<file path="src/rtl/lock_sequencer.sv">
// Serial code lock controller: shifts in a code LSB first, compares it against a
// programmable code, and manages the unlock pulse, failure count and lockout window.
module lock_sequencer #(
    parameter int                CODE_W         = 6,
    parameter logic [CODE_W-1:0] DEFAULT_CODE   = 6'b101100,
    parameter int                MAX_FAILS      = 3,
    parameter int                UNLOCK_CYCLES  = 8,
    parameter int                LOCKOUT_CYCLES = 32,
    parameter int                TIMEOUT_CYCLES = 16
) (
    input  logic              clk,
    input  logic              clear,
    input  logic              b_valid,
    input  logic              b_in,
    input  logic              prog_req,
    input  logic [CODE_W-1:0] prog_code,
    output logic              unlock,
    output logic              locked_out,
    output logic              attempt_fail,
    output logic              prog_ack,
    output logic              prog_nack,
    output logic [3:0]        fail_cnt,
    output logic              busy
);

    localparam int CNT_W   = $clog2(CODE_W);
    localparam int TMR_MAX = (UNLOCK_CYCLES > LOCKOUT_CYCLES) ? UNLOCK_CYCLES : LOCKOUT_CYCLES;
    localparam int TMR_W   = $clog2(TMR_MAX + 1);
    localparam int GAP_W   = $clog2(TIMEOUT_CYCLES + 1);

    localparam logic [CNT_W-1:0] LAST_BIT     = CNT_W'(CODE_W - 1);
    localparam logic [TMR_W-1:0] UNLOCK_LAST  = TMR_W'(UNLOCK_CYCLES - 1);
    localparam logic [TMR_W-1:0] LOCKOUT_LAST = TMR_W'(LOCKOUT_CYCLES - 1);
    localparam logic [GAP_W-1:0] GAP_LAST     = GAP_W'(TIMEOUT_CYCLES - 1);
    localparam logic [3:0]       FAIL_LIMIT   = 4'(MAX_FAILS);

    typedef enum logic [2:0] {
        S_IDLE,
        S_LOAD,
        S_CHECK,
        S_OPEN,
        S_LOCKOUT
    } state_t;

    state_t            state;
    logic [CODE_W-1:0] seq;
    logic [CODE_W-1:0] code_reg;
    logic [CNT_W-1:0]  bit_cnt;
    logic [GAP_W-1:0]  gap_cnt;
    logic [TMR_W-1:0]  tmr;
    logic [3:0]        fail_next;
    logic              bit_take;
    logic              prog_ok;

    // bit_cnt is held at zero outside an attempt, so it indexes the first bit too
    assign bit_take  = b_valid && ((state == S_IDLE) || (state == S_LOAD));
    assign prog_ok   = prog_req && (state == S_OPEN);
    assign fail_next = (fail_cnt == FAIL_LIMIT) ? fail_cnt : fail_cnt + 4'd1;

    always_ff @(posedge clk) begin
        if (bit_take) begin
            seq[bit_cnt] <= b_in;
        end
    end

    always_ff @(posedge clk or negedge clear) begin
        if (!clear) begin
            state        <= S_IDLE;
            code_reg     <= DEFAULT_CODE;
            bit_cnt      <= '0;
            gap_cnt      <= '0;
            tmr          <= '0;
            fail_cnt     <= '0;
            unlock       <= 1'b0;
            locked_out   <= 1'b0;
            attempt_fail <= 1'b0;
            prog_ack     <= 1'b0;
            prog_nack    <= 1'b0;
            busy         <= 1'b0;
        end else begin
            attempt_fail <= 1'b0;
            prog_ack     <= prog_ok;
            prog_nack    <= prog_req && !prog_ok;
            if (prog_ok) begin
                code_reg <= prog_code;
            end

            case (state)
                S_IDLE: begin
                    if (b_valid) begin
                        bit_cnt <= CNT_W'(1);
                        gap_cnt <= '0;
                        busy    <= 1'b1;
                        state   <= S_LOAD;
                    end
                end

                S_LOAD: begin
                    if (b_valid) begin
                        gap_cnt <= '0;
                        if (bit_cnt == LAST_BIT) begin
                            bit_cnt <= '0;
                            state   <= S_CHECK;
                        end else begin
                            bit_cnt <= bit_cnt + CNT_W'(1);
                        end
                    end else if (gap_cnt == GAP_LAST) begin
                        // abandoned attempt: silently dropped, not a failure
                        gap_cnt <= '0;
                        bit_cnt <= '0;
                        busy    <= 1'b0;
                        state   <= S_IDLE;
                    end else begin
                        gap_cnt <= gap_cnt + GAP_W'(1);
                    end
                end

                S_CHECK: begin
                    busy <= 1'b0;
                    tmr  <= '0;
                    if (seq == code_reg) begin
                        unlock   <= 1'b1;
                        fail_cnt <= '0;
                        state    <= S_OPEN;
                    end else begin
                        attempt_fail <= 1'b1;
                        fail_cnt     <= fail_next;
                        if (fail_next == FAIL_LIMIT) begin
                            locked_out <= 1'b1;
                            state      <= S_LOCKOUT;
                        end else begin
                            state <= S_IDLE;
                        end
                    end
                end

                S_OPEN: begin
                    if (tmr == UNLOCK_LAST) begin
                        unlock <= 1'b0;
                        state  <= S_IDLE;
                    end else begin
                        tmr <= tmr + TMR_W'(1);
                    end
                end

                S_LOCKOUT: begin
                    if (tmr == LOCKOUT_LAST) begin
                        locked_out <= 1'b0;
                        fail_cnt   <= '0;
                        state      <= S_IDLE;
                    end else begin
                        tmr <= tmr + TMR_W'(1);
                    end
                end

                default: begin
                    state <= S_IDLE;
                end
            endcase
        end
    end

endmodule

</file>
<file path="config.mk">
export PLATFORM = asap7
export DESIGN_NAME = lock_sequencer
export DESIGN_NICKNAME = d
export VERILOG_FILES = /design/src/rtl/lock_sequencer.sv
export SDC_FILE = /design/constraint.sdc
export NUM_CORES = 1
export LEC_CHECK = 0
export ABC_CLOCK_PERIOD_IN_PS = 520
export BUFFER_PORTS_ARGS = -buffer_cell BUFx2_ASAP7_75t_R
export CORE_MARGIN = 0.5
export CORE_UTILIZATION = 45
export CORNER = WC
export CTS_CLUSTER_SIZE = 28
export DETAILED_ROUTE_END_ITERATION = 12
export GPL_TIMING_DRIVEN = 0
export SLEW_MARGIN = 25
export SYNTH_ARGS = -nofsm -noshare
export SYNTH_HDL_FRONTEND = slang
export SYNTH_SLANG_ARGS = --single-unit
</file>
<file path="constraint.sdc">
# times in ps, capacitances in fF
create_clock -name clk -period 520 [get_ports clk]
set_clock_uncertainty 15 [all_clocks]
set_input_delay 26 -clock clk [delete_from_list [all_inputs] [get_ports clk]]
set_output_delay 26 -clock clk [all_outputs]
set_load 2 [all_outputs]
</file>
<file path="asap7_excerpts/config.mk">
# Excerpt of asap7/config.mk
# A value set with ?= is a default, which the design's own settings replace.
export DONT_USE_CELLS          = *x1p*_ASAP7* *xp*_ASAP7*
export DONT_USE_CELLS          += SDF* ICG*
export PLACE_DENSITY ?= 0.60
export MIN_ROUTING_LAYER       ?= M2
export MIN_CLK_ROUTING_LAYER   ?= M4
export MAX_ROUTING_LAYER       ?= M7
</file>
<file path="asap7_excerpts/tech.lef">
# Excerpt of asap7/lef/asap7_tech_1x_201209.lef
LAYER M2
  TYPE ROUTING ;
  DIRECTION HORIZONTAL ;
  WIDTH 0.018 ;
  PITCH 0.045 0.036 ;
END M2
LAYER M3
  TYPE ROUTING ;
  DIRECTION VERTICAL ;
  PITCH 0.036 ;
  WIDTH 0.018 ;
END M3
LAYER M4
  TYPE ROUTING ;
  DIRECTION HORIZONTAL ;
  PITCH 0.048 ;
  WIDTH 0.024 ;
END M4
LAYER M5
  TYPE ROUTING ;
  DIRECTION VERTICAL ;
  PITCH 0.048 ;
  WIDTH 0.024 ;
END M5
LAYER M6
  TYPE ROUTING ;
  DIRECTION HORIZONTAL ;
  PITCH 0.064 ;
  WIDTH 0.032 ;
END M6
LAYER M7
  TYPE ROUTING ;
  DIRECTION VERTICAL ;
  PITCH 0.064 ;
  WIDTH 0.032 ;
  TYPE ROUTING ;
  DIRECTION VERTICAL ;
END M7
# Excerpt of asap7/lef/asap7sc7p5t_28_R_1x_220121a.lef
SITE asap7sc7p5t
  CLASS CORE ;
  SIZE 0.054 BY 0.270 ;
END asap7sc7p5t
</file>
<file path="asap7_excerpts/setRC.tcl">
# Excerpt of asap7/setRC.tcl
# Resistance in kohm and capacitance in fF, per um of wire. Final timing uses extracted values instead.
set_layer_rc -layer M2 -resistance 4.62311E-02 -capacitance 1.84542E-01
set_layer_rc -layer M3 -resistance 3.63251E-02 -capacitance 1.53955E-01
set_layer_rc -layer M4 -resistance 2.03083E-02 -capacitance 1.89434E-01
set_layer_rc -layer M5 -resistance 1.93005E-02 -capacitance 1.71593E-01
set_layer_rc -layer M6 -resistance 1.18619E-02 -capacitance 1.76146E-01
set_layer_rc -layer M7 -resistance 1.25311E-02 -capacitance 1.47030E-01
set_wire_rc -signal -resistance 3.23151E-02 -capacitance 1.73323E-01
set_wire_rc -clock -resistance 5.13971E-02 -capacitance 1.44549E-01
</file>
<file path="asap7_excerpts/cells.lib">
/* An excerpt, not the whole library; the values are those that the flow read. Cells: for some kinds
   of gate, the type with the most total area after synthesis of the first run. It also covers part
   of the worst setup path after synthesis of the first run. Some of that path's arcs have their
   delay table, with only the index points near the path's slews and loads. Units and nominal
   conditions, the same in each file, are given once. Everything else is left out. */
/* asap7/lib/NLDM/asap7sc7p5t_AO_RVT_SS_nldm_211120.lib.gz */
library (asap7sc7p5t_AO_RVT_SS_nldm_211120) {
  delay_model : table_lookup;
  capacitive_load_unit (1,ff);
  leakage_power_unit : "1pW";
  time_unit : "1ps";
  voltage_unit : "1V";
  input_threshold_pct_fall : 50;
  input_threshold_pct_rise : 50;
  nom_temperature : 100;
  nom_voltage : 0.63;
  output_threshold_pct_fall : 50;
  output_threshold_pct_rise : 50;
  slew_lower_threshold_pct_fall : 10;
  slew_lower_threshold_pct_rise : 10;
  slew_upper_threshold_pct_fall : 90;
  slew_upper_threshold_pct_rise : 90;
  operating_conditions (PVT_0P63V_100C) {
    process : 1;
    temperature : 100;
    voltage : 0.63;
  }
  cell (AO21x1_ASAP7_75t_R) {
    area : 0.08748;
    leakage_power () {
      value : 1595.57;
    }
    pin (Y) {
      direction : output;
      function : "(A1 * A2) + (B)";
    }
    pin (A1) {
      direction : input;
      capacitance : 0.514506;
    }
    pin (A2) {
      direction : input;
      capacitance : 0.528252;
    }
    pin (B) {
      direction : input;
      capacitance : 0.529141;
    }
  }
}
/* asap7/lib/NLDM/asap7sc7p5t_INVBUF_RVT_SS_nldm_220122.lib.gz */
library (asap7sc7p5t_INVBUF_RVT_SS_nldm_211120) {
  cell (INVx1_ASAP7_75t_R) {
    area : 0.04374;
    leakage_power () {
      value : 707.158;
    }
    pin (Y) {
      direction : output;
      function : "!A";
    }
    pin (A) {
      direction : input;
      capacitance : 0.578766;
    }
  }
}
/* asap7/lib/NLDM/asap7sc7p5t_OA_RVT_SS_nldm_211120.lib.gz */
library (asap7sc7p5t_OA_RVT_SS_nldm_211120) {
  lu_table_template (delay_template_7x7_x1) {
    variable_1 : input_net_transition;
    variable_2 : total_output_net_capacitance;
  }
  cell (OA21x2_ASAP7_75t_R) {
    area : 0.10206;
    pin (Y) {
      direction : output;
      function : "(A1 * B) + (A2 * B)";
      timing () {
        related_pin : "A2";
        timing_sense : positive_unate;
        timing_type : combinational;
        cell_fall (delay_template_7x7_x1) {
          index_1 ("20, 40");
          index_2 ("2.88, 5.76, 11.52");
          values ( \
            "45.5464, 54.2292, 69.3836", \
            "51.7218, 60.1648, 75.3019" \
          );
        }
      }
    }
    pin (A1) {
      direction : input;
      capacitance : 0.513005;
    }
    pin (A2) {
      direction : input;
      capacitance : 0.542924;
    }
    pin (B) {
      direction : input;
      capacitance : 0.531608;
    }
  }
}
/* asap7/lib/NLDM/asap7sc7p5t_SEQ_RVT_SS_nldm_220123.lib */
library (asap7sc7p5t_SEQ_RVT_SS_nldm_220123) {
  lu_table_template (delay_template_7x7) {
    variable_1 : input_net_transition;
    variable_2 : total_output_net_capacitance;
  }
  cell (DFFASRHQNx1_ASAP7_75t_R) {
    area : 0.37908;
    leakage_power () {
      value : 4004.39;
    }
    pin (QN) {
      direction : output;
      function : "IQN";
      timing () {
        related_pin : "CLK";
        timing_sense : non_unate;
        timing_type : rising_edge;
        cell_fall (delay_template_7x7) {
          index_1 ("5, 10, 20");
          index_2 ("2.88, 5.76");
          values ( \
            "103.894, 124.444", \
            "105.75, 126.286", \
            "109.433, 129.978" \
          );
        }
      }
    }
    pin (CLK) {
      direction : input;
      capacitance : 0.433982;
    }
    pin (D) {
      direction : input;
      capacitance : 0.527811;
    }
    pin (RESETN) {
      direction : input;
      capacitance : 0.704025;
    }
    pin (SETN) {
      direction : input;
      capacitance : 1.02641;
    }
    ff (IQN,IQNN) {
      clear : "!SETN";
      clocked_on : "CLK";
      next_state : "!D";
      preset : "!RESETN";
    }
  }
}
/* asap7/lib/NLDM/asap7sc7p5t_SIMPLE_RVT_SS_nldm_211120.lib.gz */
library (asap7sc7p5t_SIMPLE_RVT_SS_nldm_211120) {
  lu_table_template (delay_template_7x7_x1) {
    variable_1 : input_net_transition;
    variable_2 : total_output_net_capacitance;
  }
  cell (AND3x1_ASAP7_75t_R) {
    area : 0.08748;
    leakage_power () {
      value : 1507.8;
    }
    pin (Y) {
      direction : output;
      function : "(A * B * C)";
    }
    pin (A) {
      direction : input;
      capacitance : 0.548668;
    }
    pin (B) {
      direction : input;
      capacitance : 0.511133;
    }
    pin (C) {
      direction : input;
      capacitance : 0.510343;
    }
  }
  cell (AND3x2_ASAP7_75t_R) {
    area : 0.10206;
    pin (Y) {
      direction : output;
      function : "(A * B * C)";
      timing () {
        related_pin : "C";
        timing_sense : positive_unate;
        timing_type : combinational;
        cell_rise (delay_template_7x7_x1) {
          index_1 ("10, 20, 40");
          index_2 ("1.44, 2.88");
          values ( \
            "42.6967, 49.3225", \
            "44.7684, 51.4141", \
            "48.6515, 55.1477" \
          );
        }
      }
    }
    pin (A) {
      direction : input;
      capacitance : 0.548068;
    }
    pin (B) {
      direction : input;
      capacitance : 0.509482;
    }
    pin (C) {
      direction : input;
      capacitance : 0.542222;
    }
  }
  cell (NAND2x1_ASAP7_75t_R) {
    area : 0.08748;
    pin (Y) {
      direction : output;
      function : "(!A) + (!B)";
      timing () {
        related_pin : "B";
        timing_sense : negative_unate;
        timing_type : combinational;
        cell_rise (delay_template_7x7_x1) {
          index_1 ("10, 20, 40");
          index_2 ("0.72, 1.44");
          values ( \
            "13.9611, 18.9133", \
            "17.548, 22.3197", \
            "23.1055, 29.3877" \
          );
        }
      }
    }
    pin (A) {
      direction : input;
      capacitance : 0.924899;
    }
    pin (B) {
      direction : input;
      capacitance : 0.924444;
    }
  }
  cell (NOR2x1_ASAP7_75t_R) {
    area : 0.08748;
    leakage_power () {
      value : 1352.53;
    }
    pin (Y) {
      direction : output;
      function : "(!A * !B)";
    }
    pin (A) {
      direction : input;
      capacitance : 0.940205;
    }
    pin (B) {
      direction : input;
      capacitance : 0.955654;
    }
  }
  cell (OR4x1_ASAP7_75t_R) {
    area : 0.10206;
    pin (Y) {
      direction : output;
      function : "(A) + (B) + (C) + (D)";
      timing () {
        related_pin : "D";
        timing_sense : positive_unate;
        timing_type : combinational;
        cell_fall (delay_template_7x7_x1) {
          index_1 ("20, 40");
          index_2 ("0.72, 1.44");
          values ( \
            "59.705, 66.0229", \
            "62.8918, 69.2171" \
          );
        }
      }
    }
    pin (A) {
      direction : input;
      capacitance : 0.553988;
    }
    pin (B) {
      direction : input;
      capacitance : 0.50988;
    }
    pin (C) {
      direction : input;
      capacitance : 0.505853;
    }
    pin (D) {
      direction : input;
      capacitance : 0.524946;
    }
  }
  cell (OR5x1_ASAP7_75t_R) {
    area : 0.11664;
    pin (Y) {
      direction : output;
      function : "(A) + (B) + (C) + (D) + (E)";
      timing () {
        related_pin : "C";
        timing_sense : positive_unate;
        timing_type : combinational;
        cell_fall (delay_template_7x7_x1) {
          index_1 ("40, 80");
          index_2 ("0.72, 1.44");
          values ( \
            "73.5133, 80.5999", \
            "80.0134, 87.1486" \
          );
        }
      }
    }
    pin (A) {
      direction : input;
      capacitance : 0.483058;
    }
    pin (B) {
      direction : input;
      capacitance : 0.434739;
    }
    pin (C) {
      direction : input;
      capacitance : 0.433194;
    }
    pin (D) {
      direction : input;
      capacitance : 0.434474;
    }
    pin (E) {
      direction : input;
      capacitance : 0.47167;
    }
  }
}
</file>
* Yosys cells after proc, flatten, opt, wreduce, memory -nomap -nowiden
Index checks and enable logic that the tools add are counted. Widths: inputs -> output; s select.
Word-level totals: register bits 39, input bits 11, word-level logic and storage cells 101
Cells by class: add/subtract/negate cells 4, order comparisons 2, equal/unequal tests 23, muxes and demuxes 39, reductions and logical operators 20
Operators with widths (number):
- $mux 3 | 10
- $pmux 6 s3 | 1
- $ne 2x2->1 const B | 8
- $mux 5 | 3
- $pmux 3 s5 | 1
- $mux 4 | 3
- $mux 6 | 2
- $mux 1 | 11
- $pmux 5 s2 | 1
- $reduce_and 3->1 | 3
- $eq 4x2->1 const B | 2
- $pmux 4 s2 | 1
- $reduce_and 4->1 | 2
- $add 6x1->6 const B | 1
- $bwmux 6 | 1
- $eq 3x2->1 const B | 2
- $eq 3x3->1 const B | 2
- $eq 6x3->1 const B | 1
- $eq 6x5->1 const B | 1
- $eq 6x6->1 | 1
- $ne 3x2->1 const B | 2
- $pmux 3 s2 | 1
- $reduce_bool 2->1 | 3
- $reduce_bool 3->1 | 2
- other kinds (17) | 23

* Depth between registers and ports, before layout
Gate-level depths: netlist of the first run.
depth after elaboration 6, depth in mapped cells 8

* Worst setup path after synthesis of the first run
Ideal clock, no wire load.
path kind reg2reg, start point register tmr[2], end point register fail_cnt[2], arrival time 421.7 ps, required time 470.0 ps, path slack 48.3 ps, cell stages (with the launch flop) 7, buffers on the path 0, cells stage by stage DFFASRHQNx1 OR5x1 OR2x2 OA21x2 OR4x1 NAND2x1 AND3x2
Between the ends: longest elaborated chain between the ends 3
RTL lines:
- from (decl) | RTL line 50 | logic [TMR_W-1:0] tmr;
- from (signal assigned) | RTL line 142 | tmr <= tmr + TMR_W'(1);
- from (signal assigned) | RTL line 152 | tmr <= tmr + TMR_W'(1);
- $eq 6x5->1 | RTL line 147 | if (tmr == LOCKOUT_LAST) begin
- $ne 2x2->1 (no source line)
- $reduce_and 2->1 (no source line)
- to (signal assigned) | RTL line 127 | fail_cnt <= fail_next;
- to (decl) | RTL line 22 | output logic [3:0] fail_cnt,
No other way between the ends. A chain may end at the register's enable or synchronous reset.

* Worst setup path in the final report of the first run
Ends and elaborated chain as after synthesis.

* Cells and area after synthesis of the first run, for the excerpt's cell types
Instances and area:
- DFFASRHQNx1 | number 33, area 12.510 µm²
- AO21x1 | number 27, area 2.362 µm²
- INVx1 | number 32, area 1.400 µm²
- AND3x1 | number 15, area 1.312 µm²
- NOR2x1 | number 13, area 1.137 µm²
- NAND2x1 | number 10, area 0.875 µm²
- OA21x2 | number 8, area 0.816 µm²
- OR4x1 | number 5, area 0.510 µm²
- OR5x1 | number 3, area 0.350 µm²
- AND3x2 | number 1, area 0.102 µm²
- types not in the excerpt (25) | number 79, area 9.769 µm²
- all cells | number 226, area 31.143 µm²

* Worst setup path after synthesis of the first run, arc by arc
Ideal clock, no wire load.
Launch: path kind reg2reg, clock arrival at the launching flip-flop 0.0 ps
Arc by arc:
- DFFASRHQNx1 | timing arc CLK->QN, edge in and out rise->fall, slew at the input 0.0 ps, fanout 6, load capacitance 4.16 fF, cell delay 111.2 ps
- OR5x1 | timing arc C->Y, edge in and out fall->fall, slew at the input 72.1 ps, fanout 2, load capacitance 0.99 fF, cell delay 81.4 ps
- OR2x2 | timing arc B->Y, edge in and out fall->fall, slew at the input 29.7 ps, fanout 5, load capacitance 3.44 fF, cell delay 48.7 ps
- OA21x2 | timing arc A2->Y, edge in and out fall->fall, slew at the input 27.5 ps, fanout 7, load capacitance 3.90 fF, cell delay 50.9 ps
- OR4x1 | timing arc D->Y, edge in and out fall->fall, slew at the input 30.6 ps, fanout 2, load capacitance 1.42 fF, cell delay 67.6 ps
- NAND2x1 | timing arc B->Y, edge in and out fall->rise, slew at the input 30.8 ps, fanout 1, load capacitance 0.54 fF, cell delay 19.2 ps
- AND3x2 | timing arc C->Y, edge in and out rise->rise, slew at the input 31.0 ps, fanout 1, load capacitance 0.53 fF, cell delay 42.8 ps
End of the path: arrival time 421.7 ps, required time 470.0 ps, path slack 48.3 ps

==> impl_results.md, run 1 <==
- Hold WC Path Type: in2reg
- GRT Residual Overflow: 0
- Final ANT Viol Nets: 0
- # nets final: 321
- Wl on M2: 225 um
- Post-Layout Cell Count: 371
- WP data required: 560 ps
- CP Class: reg2reg
- Clk network pwr share: 12.4%
- Routed WL: 550 um
- Main area contributors after synthesis: DFFASRHQNx1 (40%), AO21x1 (7.6%), DFFHQNx1 (5.6%)
- M3 WL: 272 um
- Die Area: 86.8 um^2
- Register area share after synthesis: 45.8%
- Setup repair bufs after CTS: 0
- Vias in the first global route: 2085
- Gpl congestion: 0.524
- Flops & latches, synth: 39
- Fmax: 1990 MHz
- Total track usage: 8.41%
- Max Slew Vio Count: 0
- Leak pwr: 0.380 uW
- FFs w/ async S/R, synth: 84.6%
- Mapped Avg Cell Area: 0.138 um^2
- Synth Flop Type: DFFASRHQNx1
- Reg clk slew, reported paths: 57 ps
- CP startpoint kind: flop
- Longest Clk Path Bufs: 2
- Post-placement cell count: 338
- Mapped Cells: 226
- CORE AREA: 66.9 um^2
- RSZ-0062 raised after global routing: false
- Peak supply drop: 2.08 mV
- First-pass GRT wire length: 930 um
- M4 wire len: 39 um
- P&R area growth vs syn: 23.1%
- DRC violations left: 0
- Netlist cell types: 35
- HPWL after DPL: 381 um
- Synth top cells by count: DFFASRHQNx1 (33), INVx1 (32), AO21x1 (27)
- Final worst path period share: 96.4%
- Worst-Margin Slew: 203 ps
- CTS tree: built
- CTS Buf Count: 5
- N_diodes: 0
- Vias/cell: 6.16
- Die width: 9.32 um
- Synth area leader: DFFASRHQNx1
- Hold Vio Cnt, Final: 0
- WL/cell: 1.48 um
- Largest net degree at the start of global routing: 31
- Share of post-route cells with drive strength above 1: 29.9%
- Pwr/cell area: 8530 mW/mm^2
- Routed vias: 2284
- Clock Tree Root: BUFx2
- Crit-path cells: OR5x1 > OR2x2 > OA21x2 > OR4x1 > NAND2x1 > AND3x2
- Worst path arrival time: 541 ps
- Max-cap violations: 0
- I/O pins: 21
- Sw Pwr: 128 uW
- Combinational Power Share: 53.3%
- Int Power: 199 uW
- Number of port buffers: 20
- Netlist Area Pre-Place: 31.1 um^2
- Worst Path Max Fanout: 7
- Die height: 9.32 um
- Clock sinks: 39
- # H-tree levels: 2
- Row cnt: 30
- Status: finished, final reports clean
- Yosys warning total: 1
- Max-slew headroom: 36.5%
- Clock Latency Late Sink: 80 ps
- DRT Pass-1 Iters: 3
- Setup total negative slack: 0 ps
- Initial Utilization: 46.5%
- Most common cell in the netlist: DFFASRHQNx1
- Drt initial violations: 72
- Final worst path period need: 502 ps
- Sw Ratio: 39.2%
- CP peak stage delay: 134 ps
- Post-CTS resize count: 0
- CP endpoint kind: flop
- CP max-delay cell: DFFASRHQNx1
- Synth top area share: 40.2%
- Setup violators final: 0
- Seq pwr share: 34.3%
[layout make-up]
cell class              count  area (um^2)
fillers                   388         28.6
plain buffers               9        0.948
flip-flops and latches     39         14.3
clock buffers               7        0.685
inverters                  32         1.40
multi-input cells         145         14.5
tie cells                  33         1.44
clock inverters             1       0.0729
repair buffers             45         3.28
well taps                  60         1.75
[critical path, delay by kind of cell (launching register included)]
kind            cells  cell delay, ps
compound gates      1              54
flops               1             134
simple gates        5             272
[per-layer routing]
layer  vias to the layer above  share of wire, %  track usage (%)
M7                           -                 0                0
M6                           0                 0                0
M5                           0               2.5             2.99
M4                          18               7.1             2.07
M3                          94                49             16.0
M2                        1255                41             20.5
M1                         917                 -                -
[power groups by stage]
stage	registers, uW	clock network, uW	logic [uW]
after floorplan	112	0	149
after global placement	114	0	170
after detailed placement	114	0	170
after CTS	112	41.4	174
after global routing	114	43.3	184
final	112	40.5	174
[cells by family after synthesis]
family,Yosys count,share of synthesized area (%)
XOR/XNOR,2,1.03
AO/OA/AOI/OAI,56,19.1
flip-flops,39,45.8
other,1,0.140
AND/OR/NAND/NOR,87,26.4
buffers and inverters,41,7.54
[cell usage in the layout, fill, tap and decap left out, types with 3 or more instances in the layout]
cell type / netlist / final
NOR2x1: 13 / 13
INVx1: 32 / 32
OAI22x1: 4 / 4
BUFx2: 3 / 53
TIEHIx1: 1 / 33
OR4x1: 5 / 5
NAND2x1: 10 / 10
DFFHQNx1: 6 / 6
AND4x1: 10 / 10
OR5x1: 3 / 3
OA21x2: 8 / 8
AND3x1: 15 / 15
OAI21x1: 6 / 6
BUFx6f: 3 / 3
AO21x1: 27 / 27
OR2x2: 4 / 4
AND2x2: 9 / 9
OR3x1: 11 / 11
DFFASRHQNx1: 33 / 33
[path summary, 6_finish.rpt]
path / from / to / slack, ps / cells past startpoint
max in group asynchronous: clear / code_reg[0] / 383 / 5
min: prog_code[5] / code_reg[5] / 8 / 4
min reg2reg: gap_cnt[4] / gap_cnt[4] / 81 / 2
max reg2reg: tmr[2] / fail_cnt[2] / 18 / 6
min in group asynchronous: clear / code_reg[2] / 9 / 5
max: tmr[2] / fail_cnt[2] / 18 / 6
[metrics by stage]
stage | utilization (%) | total power, uW | setup WS (ps) | cell area (um^2) | hold slack (ps)
after floorplan | - | 261 | 48.3 | 32.5 | -31.8
after global placement | 53.4 | 284 | 32.0 | 35.8 | 48.0
after detailed placement | 53.4 | 285 | 28.2 | 35.8 | 49.7
after CTS | 57.1 | 328 | 19.0 | 38.2 | 3.05
after global routing | 57.3 | 341 | 11.4 | 38.3 | 0.946
final | 57.3 | 327 | 18.5 | 38.3 | 7.62
[timing repair]
item	CTS	global route
endpoints found under the setup margin	0	0
hold endpoints to repair	45	4
hold buffers	23	2
No activity file was read; power rests on OpenSTA's default activity.
==> run 2, diff against run 1 <==
REMOVE_ABC_BUFFERS = 1   (was default)
==> run 2 against run 1 <==
Net effect:
- via count is essentially flat
- first-iteration DRC count shrank 33%
- power grew 2.1%
==> impl_results.md, run 2 (same netlist as run 1, synthesis figures left out) <==
- GRT Residual Overflow: 0
- FILL cells: 404
- Die Area: 86.8 um^2
- Setup violators final: 0
- Worst Path Max Fanout: 7
- Row cnt: 30
- RSZ-0062 raised after global routing: false
- CP endpoint: fail_cnt[2]
- Hold Vio Cnt, Final: 0
- Largest net degree at the start of global routing: 31
- CP startpoint kind: flop
- HPWL after DPL: 365 um
- Initial Utilization: 46.5%
- M3 WL: 280 um
- R2r worst-path depth: 6
- CTS tree: built
- Share of post-route cells with drive strength above 1: 29.4%
- Wl on M2: 227 um
- Peak supply drop: 2.27 mV
- Finished Cell Area: 38.2 um^2
- CP peak stage delay: 141 ps
- Routed WL: 555 um
- Reg2reg start: tmr[0]
- Fmax: 1990 MHz
- M4 wire len: 35 um
- Commonest non-fill, non-tap cell in the layout: BUFx2
- Clock Latency Late Sink: 83 ps
- Number of port buffers: 20
- Drt initial violations: 48
- Setup total negative slack: 0 ps
- Die height: 9.32 um
- R2r endpoint: fail_cnt[2]
- CP Class: reg2reg
- Post-DP Area: 34.8 um^2
- Final worst path period need: 504 ps
- Vias in the first global route: 2085
- I/O pins: 21
- # H-tree levels: 2
- Gpl congestion: 0.544
- Worst path arrival time: 543 ps
- Final ANT Viol Nets: 0
- Most frequent cells in the layout: BUFx2 (55), DFFASRHQNx1 (33), TIEHIx1 (33)
- CP max-delay cell: DFFASRHQNx1
- Max Slew Vio Count: 0
- Clock Tree Root: BUFx2
- Hold slack: 6.89 ps
- DRC violations left: 0
- DRT Pass-1 Iters: 4
- R2R setup slack: 16 ps
- CP startpoint: tmr[0]
- First-pass GRT wire length: 923 um
- P&R area growth vs syn: 22.6%
- CP endpoint kind: flop
- Hold WC Path Type: in2async
- Vias/cell: 6.19
- Pwr/cell area: 8750 mW/mm^2
- Final worst path period share: 96.9%
- Die width: 9.32 um
- Clock sinks: 39
- Routed vias: 2285
- WL/cell: 1.50 um
- Max-cap violations: 0
- CTS Buf Count: 5
- Leak pwr: 0.374 uW
- N_diodes: 0
- Status: finished, final reports clean
- Total track usage: 8.28%
- Longest Clk Path Bufs: 2
- CORE AREA: 66.9 um^2
- Crit-path cells: OR5x1 > OR2x2 > OA21x2 > OR4x1 > NAND2x1 > AND3x2
- Worst-Margin Slew: 201 ps
- WP data required: 559 ps
- Post-CTS resize count: 0
- Max-slew headroom: 37.1%
- Reg clk slew, reported paths: 62 ps
- # nets final: 319
-- run 2: report_power, final --
group	total (uW)	internal, uW	leakage, uW	switching [uW]
Sequential	119	94.4	0.0893	24.3
Clock	48.4	24.2	0.0167	24.2
Combinational	167	85.3	0.268	81.4
Total	334	204	0.374	130
-- run 2: worst min path at each step --
| stage | start | to | slack, ps | cells past startpoint |
|---|---|---|---|---|
| floorplan | clear | code_reg[2] | -32 | 0 |
| global placement | prog_code[5] | code_reg[5] | 48 | 2 |
| detailed placement | prog_code[5] | code_reg[5] | 48 | 2 |
| CTS | prog_code[3] | code_reg[3] | 0.1 | 4 |
| global route | clear | code_reg[3] | 6 | 5 |
| finish | clear | code_reg[2] | 7 | 5 |
-- run 2: area by class of cell --
cell class / instances / area, um^2 / area share, %
clock inverters: 2 / 0.146 / 0.382
well taps: 60 / 1.75 / 4.58
repair buffers: 52 / 3.88 / 10.2
tie cells: 33 / 1.44 / 3.78
clock buffers: 6 / 0.802 / 2.10
inverters: 32 / 1.40 / 3.67
multi-input cells: 145 / 14.5 / 38.0
flip-flops and latches: 39 / 14.3 / 37.4
-- run 2: worst max-delay path, delay by kind of cell (launching register included) --
kind / cells / cell delay [ps]
flops: 1 / 141
compound gates: 1 / 55
simple gates: 5 / 266
-- run 2: metal layers --
| metal | global-route usage [%] | vias up | share of wire (%) |
|---|---|---|---|
| M7 | 0 | - | 0 |
| M6 | 0 | 0 | 0 |
| M5 | 2.06 | 0 | 2.0 |
| M4 | 2.49 | 17 | 6.3 |
| M3 | 16.8 | 80 | 50 |
| M2 | 19.2 | 1275 | 41 |
| M1 | - | 913 | - |
-- run 2: through the flow --
stage	total power [uW]	worst slack (ps)	utilization (%)	std cells
after detailed placement	275	3.50	52.0	329
after floorplan	251	42.9	-	249
after CTS	332	7.62	56.7	367
after global placement	274	5.69	52.0	329
final	334	16.3	57.0	369
after global routing	348	3.87	57.0	369
-- run 2: what timing repair did --
| action | 4_1_cts | 5_1_grt |
|---|---|---|
| setup buffers | 2 | 1 |
| hold endpoints to repair | 46 | 1 |
| hold buffers | 28 | 1 |
| setup endpoints to repair | 1 | 1 |
==> run 3, diff against run 2 <==
--- a/config.mk
+++ b/config.mk
@@ -9,2 +9,3 @@
 export BUFFER_PORTS_ARGS = -buffer_cell BUFx2_ASAP7_75t_R
+export CORE_ASPECT_RATIO = 1.1
 export CORE_MARGIN = 0.5
==> constraint.sdc (replaced) <==
# times in ps, capacitances in fF
create_clock -name clk -period 520 [get_ports clk]
set_clock_uncertainty 15 [all_clocks]
set_input_delay 104 -clock clk [delete_from_list [all_inputs] [get_ports clk]]
set_output_delay 104 -clock clk [all_outputs]
set_load 2 [all_outputs]
==> run 3 against run 2 <==
Net effect:
- core utilization shrank 2.4 points
- combinational power shrank 5%
- via count fell by 4.5%
- cell count fell by 5.7%
- critical endpoint unchanged
- largest power group unchanged
==> impl_results.md, run 3 (same netlist as run 1, synthesis figures left out) <==
- Peak supply drop: 2.08 mV
- Worst path arrival time: 550 ps
- Combinational Power Share: 45.6%
- GRT Residual Overflow: 0
- Initial Utilization: 45.7%
- Fmax: 1960 MHz
- Setup slack at placement: 6.45 ps
- CTS tree: built
- R2R setup slack: 11 ps
- Number of port buffers: 20
- HPWL after DPL: 370 um
- Max Slew Vio Count: 0
- R2r endpoint: fail_cnt[2]
- Die height: 9.72 um
- Drt initial violations: 29
- Hold WC Path Type: in2async
- Clk network pwr share: 19.8%
- Sw Ratio: 36.8%
- Worst-Margin Slew: 129 ps
- CP endpoint kind: flop
- Die Area: 86.8 um^2
- CORE AREA: 68.1 um^2
- Hold Vio Cnt, Final: 0
- Final ANT Viol Nets: 0
- RSZ-0062 raised after global routing: false
- Max-slew headroom: 59.5%
- Clock sinks: 39
- CP max-delay cell: DFFASRHQNx1
- CTS Buf Count: 5
- Reg clk slew, reported paths: 60 ps
- Critical path buffer and inverter count: 0
- WL/cell: 1.48 um
- P&R area growth vs syn: 19.5%
- Share of post-route cells with drive strength above 1: 23.2%
- Vias in the first global route: 2006
- Int Power: 219 uW
- DRC violations left: 0
- Gpl congestion: 0.525
- CP Class: reg2reg
- Crit-path cells: OR5x1 > OR2x2 > OA21x2 > OR4x1 > NAND2x1 > AND3x2
- Clock Latency Late Sink: 82 ps
- Vias/cell: 6.27
- First-pass GRT wire length: 874 um
- Worst Path Max Fanout: 7
- Largest net degree at the start of global routing: 34
- # nets final: 294
- CP peak stage delay: 143 ps
- Die width: 8.93 um
- Pwr/cell area: 9340 mW/mm^2
- Leak pwr: 0.367 uW
- Setup total negative slack: 0 ps
- Status: finished, final reports clean
- Longest Clk Path Bufs: 2
- R2r worst-path depth: 6
- Clock Tree Root: BUFx2
- Top delay family on crit path: simple AND/OR/NAND/NOR gates
- DRT Pass-1 Iters: 4
- Reg2reg start: tmr[0]
- N_diodes: 0
- WP data required: 561 ps
- Final worst path period share: 97.9%
- CP startpoint kind: flop
- Routed vias: 2183
- Setup ws final: 11.0 ps
- Setup violators final: 0
- Seq pwr share: 34.6%
- Final worst path period need: 509 ps
- Sw Pwr: 128 uW
- Routed WL: 516 um
- Post-CTS resize count: 0
- I/O pins: 21
- Row cnt: 32
- Total track usage: 7.86%
- Max-cap violations: 0
- Most frequent cells in the layout: DFFASRHQNx1 (33), TIEHIx1 (33), INVx1 (32)
- # H-tree levels: 2
-- run 3: changes by cell type in the layout (fill, tap and decap cells not counted), sizes merged --
cell / change
INV: -2
BUF: -23
-- run 3: routing by layer --
metal / routed length (um) / global-route usage, % / part of all wire (%) / up-vias
M2: 211 / 17.7 / 41 / 1215
M5: 15 / 2.83 / 2.9 / 0
M4: 24 / 1.99 / 4.7 / 21
M6: 0 / 0 / 0 / 0
M3: 266 / 16.0 / 52 / 84
M1: - / - / - / 863
M7: 0 / 0 / 0 / -
-- run 3: worst max-delay path by stage --
stage	startpoint	end	slack, ps	depth (start not counted)
after floorplan	state[0]	fail_cnt[2]	43	6
after global placement	state[0]	fail_cnt[2]	5	6
after detailed placement	state[0]	fail_cnt[2]	6	6
after CTS	state[1]	fail_cnt[2]	11	6
after global routing	tmr[0]	fail_cnt[2]	2	6
final	tmr[0]	fail_cnt[2]	11	6
-- run 3: power groups by stage --
| stage | clock network, uW | logic [uW] | registers, uW |
|---|---|---|---|
| CTS | 69.9 | 155 | 121 |
| global route | 71.8 | 167 | 122 |
| finish | 68.9 | 159 | 120 |
| floorplan | 0 | 130 | 121 |
| detailed placement | 0 | 149 | 125 |
| global placement | 0 | 149 | 125 |
-- run 3: final cells by class --
class,count,area [um^2]
clock buffers,8,1.44
fillers,396,30.9
inverters,32,1.40
multi-input cells,145,14.5
flip-flops and latches,39,14.3
well taps,64,1.87
tie cells,33,1.44
repair buffers,27,2.32
-- run 3: timing repair --
| item | CTS | global route |
|---|---|---|
| hold buffers | 0 | 1 |
| setup endpoints to repair | 1 | 1 |
| setup buffers | 3 | 1 |
| endpoints found under the hold margin | 0 | 4 |
| gates cloned | 0 | 0 |
-- run 3: per-stage QoR --
step	util, %	hold WS [ps]	std cells	total power, uW	area (um^2)
global placement	51.3	81.5	333	274	34.9
floorplan	-	46.2	249	251	31.6
finish	54.6	11.2	348	348	37.2
global route	54.6	5.13	348	361	37.2
detailed placement	51.3	82.4	333	274	34.9
CTS	53.7	21.7	344	346	36.6
